### config.mk
export PLATFORM = asap7
export DESIGN_NAME = dmem_arbiter
export DESIGN_NICKNAME = d
export VERILOG_FILES = /design/src/rtl/dmem_arbiter.sv
export SDC_FILE = /design/constraint.sdc
export NUM_CORES = 1
export LEC_CHECK = 0
export BUFFER_PORTS_ARGS = -buffer_cell BUFx2_ASAP7_75t_R
export CORE_MARGIN = 1
export CORE_UTILIZATION = 34
export CORNER = TC
export CTS_CLUSTER_DIAMETER = 5
export DETAILED_ROUTE_END_ITERATION = 10
export PLACE_DENSITY = 0.89
export SLEW_MARGIN = 30
export SYNTH_ARGS = -nofsm -noshare
export SYNTH_HDL_FRONTEND = slang
export SYNTH_SLANG_ARGS = --single-unit
### constraint.sdc
# times in ps, capacitances in fF
create_clock -name CLK -period 360 [get_ports CLK]
set_input_delay 18 -clock CLK [delete_from_list [all_inputs] [get_ports CLK]]
set_output_delay 18 -clock CLK [all_outputs]
set_load 3 [all_outputs]
### src/rtl/dmem_arbiter.sv
// dmem_arbiter: shares the single-ported synchronous data memory between the
// CPU memory-access stage and the program/debug loader. One grant per cycle,
// CPU preferred, loader protected by a starvation counter and a lock mode.
//
// state  | meaning
// -------+-------------------------------------------------------------
// S_ARB  | normal arbitration, CPU wins ties unless loader is starved
// S_LOCK | loader owns the memory while LdLock=1, CPU is held off
module dmem_arbiter #(
    parameter int DMEM_SIZE  = 1024,
    parameter int STARVE_MAX = 4
) (
    input  logic                         CLK,
    input  logic                         RST,

    input  logic                         CpuReq,
    input  logic                         CpuWe,
    input  logic [31:0]                  CpuAddr,
    input  logic [31:0]                  CpuWdata,
    output logic                         CpuGnt,
    output logic                         CpuStall,
    output logic                         CpuRvalid,
    output logic [31:0]                  CpuRdata,
    output logic                         CpuErr,

    input  logic                         LdReq,
    input  logic                         LdWe,
    input  logic [31:0]                  LdAddr,
    input  logic [31:0]                  LdWdata,
    input  logic                         LdLock,
    output logic                         LdGnt,
    output logic                         LdRvalid,
    output logic [31:0]                  LdRdata,
    output logic                         LdErr,

    output logic                         MemEn,
    output logic                         MemWe,
    output logic [$clog2(DMEM_SIZE)-1:0] MemAddr,
    output logic [31:0]                  MemWdata,
    input  logic [31:0]                  MemRdata
);

    localparam int          AW         = $clog2(DMEM_SIZE);
    localparam logic [31:0] DEPTH      = 32'(DMEM_SIZE);
    localparam logic [3:0]  STARVE_LIM = 4'(STARVE_MAX);

    typedef enum logic {
        S_ARB  = 1'b0,
        S_LOCK = 1'b1
    } state_t;

    state_t     state, state_nxt;
    logic [3:0] starve_cnt, starve_cnt_nxt;

    logic       cpu_gnt, ld_gnt;
    logic       arb_mode;
    logic       cpu_in_range, ld_in_range;

    // response tracking: one in-flight memory read plus its owner (1 = loader)
    logic       rd_pend;
    logic       rd_owner;
    logic       cpu_oor_rd, ld_oor_rd;
    logic       cpu_err_q, ld_err_q;

    // address bits [1:0] are don't-care for word accesses
    logic       unused_addr_bits;
    assign unused_addr_bits = &{1'b0, CpuAddr[1:0], LdAddr[1:0]};

    // word index range check for both requesters
    always_comb begin
        cpu_in_range = {2'b00, CpuAddr[31:2]} < DEPTH;
        ld_in_range  = {2'b00, LdAddr[31:2]} < DEPTH;
    end

    // state and starvation counter registers
    always_ff @(posedge CLK or posedge RST) begin
        if (RST) begin
            state      <= S_ARB;
            starve_cnt <= 4'd0;
        end else begin
            state      <= state_nxt;
            starve_cnt <= starve_cnt_nxt;
        end
    end

    // grant decision, next state and starvation count; grants are held off
    // while reset is asserted so every output reads 0 during reset
    always_comb begin
        state_nxt      = state;
        cpu_gnt        = 1'b0;
        ld_gnt         = 1'b0;
        starve_cnt_nxt = 4'd0;
        // a lock cycle with LdLock dropped arbitrates exactly like S_ARB
        arb_mode       = (state == S_ARB) || !LdLock;

        if (!RST) begin
            if (!arb_mode) begin
                ld_gnt = LdReq;
            end else begin
                if (CpuReq && LdReq) begin
                    ld_gnt  = (starve_cnt == STARVE_LIM);
                    cpu_gnt = !ld_gnt;
                end else begin
                    cpu_gnt = CpuReq;
                    ld_gnt  = LdReq;
                end
                state_nxt = (ld_gnt && LdLock) ? S_LOCK : S_ARB;
            end

            if (LdReq && !ld_gnt) begin
                starve_cnt_nxt = (starve_cnt >= STARVE_LIM) ? STARVE_LIM
                                                            : starve_cnt + 4'd1;
            end
        end
    end

    // memory port: driven straight from the granted requester, idle is all 0
    always_comb begin
        MemEn    = 1'b0;
        MemWe    = 1'b0;
        MemAddr  = '0;
        MemWdata = '0;
        if (cpu_gnt && cpu_in_range) begin
            MemEn    = 1'b1;
            MemWe    = CpuWe;
            MemAddr  = CpuAddr[AW+1:2];
            MemWdata = CpuWdata;
        end else if (ld_gnt && ld_in_range) begin
            MemEn    = 1'b1;
            MemWe    = LdWe;
            MemAddr  = LdAddr[AW+1:2];
            MemWdata = LdWdata;
        end
    end

    // record who owns the next-cycle response and any out-of-range error
    always_ff @(posedge CLK or posedge RST) begin
        if (RST) begin
            rd_pend    <= 1'b0;
            rd_owner   <= 1'b0;
            cpu_oor_rd <= 1'b0;
            ld_oor_rd  <= 1'b0;
            cpu_err_q  <= 1'b0;
            ld_err_q   <= 1'b0;
        end else begin
            rd_pend    <= (cpu_gnt && cpu_in_range && !CpuWe) ||
                          (ld_gnt && ld_in_range && !LdWe);
            rd_owner   <= ld_gnt;
            cpu_oor_rd <= cpu_gnt && !cpu_in_range && !CpuWe;
            ld_oor_rd  <= ld_gnt && !ld_in_range && !LdWe;
            cpu_err_q  <= cpu_gnt && !cpu_in_range;
            ld_err_q   <= ld_gnt && !ld_in_range;
        end
    end

    // response routing; read data comes from the memory's own output register
    always_comb begin
        CpuGnt    = cpu_gnt;
        LdGnt     = ld_gnt;
        CpuStall  = CpuReq && !cpu_gnt && !RST;
        CpuRvalid = (rd_pend && !rd_owner) || cpu_oor_rd;
        LdRvalid  = (rd_pend && rd_owner) || ld_oor_rd;
        CpuRdata  = (rd_pend && !rd_owner) ? MemRdata : 32'd0;
        LdRdata   = (rd_pend && rd_owner) ? MemRdata : 32'd0;
        CpuErr    = cpu_err_q;
        LdErr     = ld_err_q;
    end

    a_one_grant: assert property (@(posedge CLK) disable iff (RST) !(cpu_gnt && ld_gnt));

endmodule
==> results of run 1 <==
sequential cells by signal, indices dropped and copies added (netlist names):
signal and flops:
starve_cnt 3, CpuErr 1, LdErr 1, cpu_oor_rd 1
ld_oor_rd 1, rd_owner 1, rd_pend 1, state 1
cell usage after synthesis:
cell / count / area [sq um]
AO32x2: 39 / 5.12
AND3x1: 37 / 3.24
AND2x2: 36 / 3.15
BUFx2: 19 / 1.39
INVx1: 14 / 0.612
DFFASRHQNx1: 10 / 3.79
OR4x1: 8 / 0.816
AO32x1: 5 / 0.583
AO21x1: 4 / 0.350
BUFx6f: 4 / 0.583
NOR2x1: 4 / 0.350
AND4x1: 3 / 0.306
NOR3x1: 2 / 0.321
OA21x2: 2 / 0.204
INVx2: 1 / 0.0583
NAND2x1: 1 / 0.0875
NOR3x2: 1 / 0.292
OA211x2: 1 / 0.117
OA22x2: 1 / 0.146
OAI21x1: 1 / 0.117
OR2x2: 1 / 0.0875
OR3x1: 1 / 0.0875
OR4x2: 1 / 0.117
OR5x1: 1 / 0.117
OR5x2: 1 / 0.131
TIEHIx1: 1 / 0.0437
XOR2x2: 1 / 0.160
kinds of logic (layout without fill, tap and decap cells):
logic type                after synthesis  after routing  share of synthesized area
buffers and inverters                  38            301                      0.118
xor gates and xnor gates                1              1                    0.00717
and+or+nand+nor                        97             97                      0.407
other                                   1             10                    0.00196
AOI/OAI and AO/OA                      53             53                      0.297
DFF                                    10             10                      0.169
what timing repair did:
item	4_1_cts	5_1_grt
setup endpoints to repair	0	0
gates resized for setup	0	0
hold buffers	2	0
endpoints found under the hold margin	11	0
path summary, 6_finish.rpt:
kind / startpoint / to / slack (ps) / depth (start not counted)
max in group asynchronous: RST / cpu_oor_rd / 334 / 3
hold / removal: CpuWe / cpu_oor_rd / 0.8 / 3
setup reg to reg: starve_cnt[2] / rd_pend / 94 / 4
setup / recovery: starve_cnt[2] / MemAddr[3] / 11 / 5
min in group asynchronous: RST / ld_oor_rd / 5 / 3
hold reg to reg: starve_cnt[2] / starve_cnt[1] / 73 / 1
layer usage:
metal / vias to the layer above / GRT usage / part of all wire / routed length, um
M1: 1307 / - / - / -
M2: 1614 / 0.211 / 0.28 / 307
M3: 366 / 0.219 / 0.39 / 428
M4: 114 / 0.114 / 0.23 / 250
M5: 2 / 0.0655 / 0.10 / 115
M6: 0 / 0 / 0 / 0
M7: - / 0 / 0 / 0
through the flow:
| stage | util | power [mW] | cells | hold WS (ps) | setup WS, ps |
|---|---|---|---|---|---|
| final | 0.690 | 0.0968 | 530 | 0.769 | 10.8 |
| after global routing | 0.690 | 0.100 | 530 | 1.12 | 1.32 |
| after CTS | 0.690 | 0.0966 | 530 | 0.533 | 18.1 |
| after detailed placement | 0.682 | 0.0680 | 524 | 34.0 | 66.3 |
| after global placement | 0.682 | 0.0673 | 524 | 33.6 | 68.7 |
| after floorplan | - | 0.0356 | 209 | 8.19 | 98.0 |
power by group through the flow:
stage	Clock [mW]	Sequential, mW	Combinational (mW)
floorplan	0	0.0229	0.0127
global placement	0	0.0230	0.0442
detailed placement	0	0.0230	0.0450
CTS	0.0287	0.0225	0.0454
global route	0.0300	0.0226	0.0475
finish	0.0286	0.0225	0.0456
final cells by class:
cell class / count / area, sq um / area share
Clock buffer: 4 / 0.394 / 0.00905
Inverter: 15 / 0.671 / 0.0154
Multi-Input combinational cell: 151 / 15.9 / 0.366
Sequential cell: 10 / 3.79 / 0.0872
Tap cell: 58 / 1.69 / 0.0389
Tie cell: 10 / 0.437 / 0.0101
Timing Repair Buffer: 282 / 20.6 / 0.474
worst max-delay path, stage by stage (launching register included):
cell and delay (ps):
DFFASRHQNx1 73, INVx1 19, AND3x1 37, OA21x2 75, AO32x2 49, BUFx2 24
placed cells by master, fill, tap and decap left out, drive strengths merged, types with 2 or more instances in the layout:
master       n
OR4          9
INV         15
DFFASRHQN   10
NOR2         4
AND2        36
AO32        44
TIEHI       10
OA21         2
NOR3         3
AND3        37
OR5          2
AND4         3
AO21         4
BUF        286
==> results.cfg, run 1 <==
[sta]
finClkSkew_ps = 2.92
rsz0062_at_grt = no
setup_viol = 0
worstMarginPinSlew_ps = 186
slew_headroom = 0.418
hold_violations = 0
timing.fmax_mhz = 2860
fin_crit_ps = 349
tns_ps = 0
drv_slew = 0
period_share = 0.970

[yosys]
syn-cell-area_sq_um = 22.4
yosys.cell_types.count = 27
yosys_register_bits = 10
synth_cells = 200
yosys_warnings = 1
ys_seq_area_frac = 0.169
syn_avg_cell_area_sq_um = 0.112

[place]
hpwlAfterDp_um = 966
gp_congestion = 0.641
numPortBuffers = 277
placed_cell_area_sq_um = 42.9

[floorplan]
initial_core_util = 0.355
io_pins = 282
die_w_um = 10.1
std_cell_rows = 29
die_area_sq_um = 102
die_h_um = 10.1
coreArea_sq_um = 63.0

[cts]
cts_root_buf = BUFx2
clockBufferDepth = 2
clkSlewWorstSetupHoldPaths_ps = 20
cts.sinks = 10
cts_tree = built
cts_made_buffers = 3
post-cts-setup-buffers = 0
htree_levels = 1
clk_latency_ps = 39

[cells_and_area]
finalInstanceArea_sq_um = 43.5
synthToLayoutAreaGrowth_pct = 94.4
drive_gt1_frac = 0.786
antenna_cells = 0
fin_nets = 640
num-fill-cells = 359

[worst_setup_path]
path_max_fanout = 48
critPathKind = register to output pin
cp.arrival_ps = 331
cp-start-kind = register
required_ps = 342
end_kind = output pin

[route]
vias_per_cell = 6.42
wl_per_cell_um = 2.08
wirelength_um = 1100
vias = 3403
drtIter0Drc = 147
drc = 0
final_antenna_net_count = 0
dr.pass1.iters = 4

[power_and_ir_drop]
power_frac_clock = 0.296
p_sw_mw = 0.0293
pwr-share-comb = 0.471
irDropWorstVdd_mv = 1.22
power.internal_mw = 0.0674
pwr-share-seq = 0.233
powerDensity_mw_per_mm2 = 2230
leakagePower_nw = 46.7
swShare = 0.303

[global_routing]
grt_pass1_wl_um = 1610
grtUsageTotal = 0.122
grt_max_degree = 49
overflow = 0
grt_pass1_vias = 3421

[job]
cap_violations = 0

[min_path]
hp-class = input port to register

[outcome]
status = completed
No activity file was read; power rests on OpenSTA's default activity.
==> run 2: changes to the inputs <==
==> config.mk (replaced) <==
export PLATFORM = asap7
export DESIGN_NAME = dmem_arbiter
export DESIGN_NICKNAME = d
export VERILOG_FILES = /design/src/rtl/dmem_arbiter.sv
export SDC_FILE = /design/constraint.sdc
export NUM_CORES = 1
export LEC_CHECK = 0
export CORE_AREA = 1 1 8.8 9
export CORNER = TC
export CTS_CLUSTER_DIAMETER = 5
export DETAILED_ROUTE_END_ITERATION = 10
export DIE_AREA = 0 0 9.8 10
export DONT_BUFFER_PORTS = 1
export SLEW_MARGIN = 30
export SYNTH_ARGS = -nofsm -noshare
export SYNTH_HDL_FRONTEND = slang
export SYNTH_SLANG_ARGS = --single-unit
==> results.cfg, run 2 (same netlist as run 1, synthesis figures left out) <==
[outcome]
status = completed

[place]
numPortBuffers = 0
hpwlAfterDp_um = 728
gp_congestion = 0.609
placed_cell_area_sq_um = 22.8

[floorplan]
die_h_um = 10
std_cell_rows = 29
die_area_sq_um = 98.0
io_pins = 282
die_w_um = 9.80
initial_core_util = 0.370
coreArea_sq_um = 60.5

[cells_and_area]
largest_reg_flops = 3
antenna_cells = 0
layout.cells.most_common_list = 39 x AO32x2, 37 x AND3x1, 36 x AND2x2, 14 x INVx1, 11 x BUFx2
synthToLayoutAreaGrowth_pct = 6.45
finalInstanceArea_sq_um = 23.8
largest-register = starve_cnt
seq_area_sq_um = 3.79
fin_nets = 370
final_common_cell = AO32x2
num-fill-cells = 291
drive_gt1_frac = 0.500
multiInputGateArea_sq_um = 15.9

[worst_setup_path]
startpoint = starve_cnt[2]
required_ps = 342
cp-start-kind = register
worstReg2RegEnd = rd_pend
r2r_slack_ps = 98
path_max_fanout = 48
end_kind = output pin
critPathKind = register to output pin
crit_end = MemAddr[8]
cp.arrival_ps = 314
r2r_start = starve_cnt[2]
r2r_cells = 4

[sta]
finClkSkew_ps = 2.52
drv_slew = 0
hold_violations = 0
setup_viol = 0
timing.fmax_mhz = 3010
rsz0062_at_grt = no
tns_ps = 0
slew_headroom = 0.427
worstMarginPinSlew_ps = 183
fin_crit_ps = 332
period_share = 0.923

[global_routing]
grtUsageTotal = 0.0947
overflow = 0
grt_max_degree = 49
grt_pass1_vias = 2323
grt_pass1_wl_um = 1190

[power_and_ir_drop]
irDropWorstVdd_mv = 0.774
leakagePower_nw = 21.1
powerDensity_mw_per_mm2 = 2780

[cts]
cts_made_buffers = 3
clk_latency_ps = 39
cts_tree = built
cts_root_buf = BUFx2
clkSlewWorstSetupHoldPaths_ps = 20
clockBufferDepth = 2
cts_resized = 0
htree_levels = 1
cts.sinks = 10

[route]
dr_wl_m3_um = 292
drtIter0Drc = 103
vias_per_cell = 8.90
dr.pass1.iters = 4
drc = 0
vias = 2314
wl_per_cell_um = 3.24
route.m4.wl_um = 202
wirelength_um = 843
final_antenna_net_count = 0
drt-m2-wl_um = 232

[job]
cap_violations = 0

[min_path]
hp-class = input port to asynchronous set/reset pin
run 2: worst min path at each step:
stage / cells after the start / to
after global placement: 1 / state
after CTS: 3 / CpuErr
after detailed placement: 1 / CpuErr
final: 3 / state
after global routing: 3 / state
after floorplan: 1 / CpuErr
run 2: timing repair:
action / in CTS / in global routing
endpoints found under the setup margin: 0 / 0
hold buffers: 8 / 0
setup buffers: 0 / 0
endpoints found under the hold margin: 14 / 0
run 2: cell type report:
class                           count  area share
Inverter                           15      0.0282
Multi-Input combinational cell    151       0.667
Tie cell                           10      0.0184
Timing Repair Buffer               12      0.0392
Clock buffer                        4      0.0165
Tap cell                           58      0.0710
Sequential cell                    10       0.159
run 2: metrics by stage:
stage / power [mW] / hold WS (ps) / cells / setup WS (ps) / utilization
2_1_floorplan: 0.0356 / 8.19 / 209 / 98.0 / -
3_3_place_gp: 0.0358 / 10.7 / 248 / 83.2 / 0.378
3_5_place_dp: 0.0358 / 11.5 / 248 / 79.6 / 0.378
4_1_cts: 0.0662 / 1.76 / 260 / 34.0 / 0.394
5_1_grt: 0.0682 / 1.68 / 260 / 16.5 / 0.394
6_report: 0.0661 / 2.10 / 260 / 27.7 / 0.394
run 2: critical path, cell delays in order (launching register included):
cell and delay [ps]:
DFFASRHQNx1 72, INVx1 19, AND3x1 36, OA21x2 73, AO32x2 58
run 2: per-layer routing:
layer  global-route usage  part of all wire  vias up
M1                      -                 -      767
M2                  0.164              0.28     1064
M3                  0.154              0.35      359
M4                 0.0924              0.24      124
M5                 0.0647              0.14        0
M6                      0                 0        0
M7                      0                 0        -
run 2: power by group:
group	internal, mW	leakage [nW]	total, mW	switching (mW)
Sequential	0.0217	1.49	0.0225	0.000742
Combinational	0.00530	19.2	0.0147	0.00937
Clock	0.0177	0.443	0.0289	0.0112
Total	0.0448	21.1	0.0661	0.0213
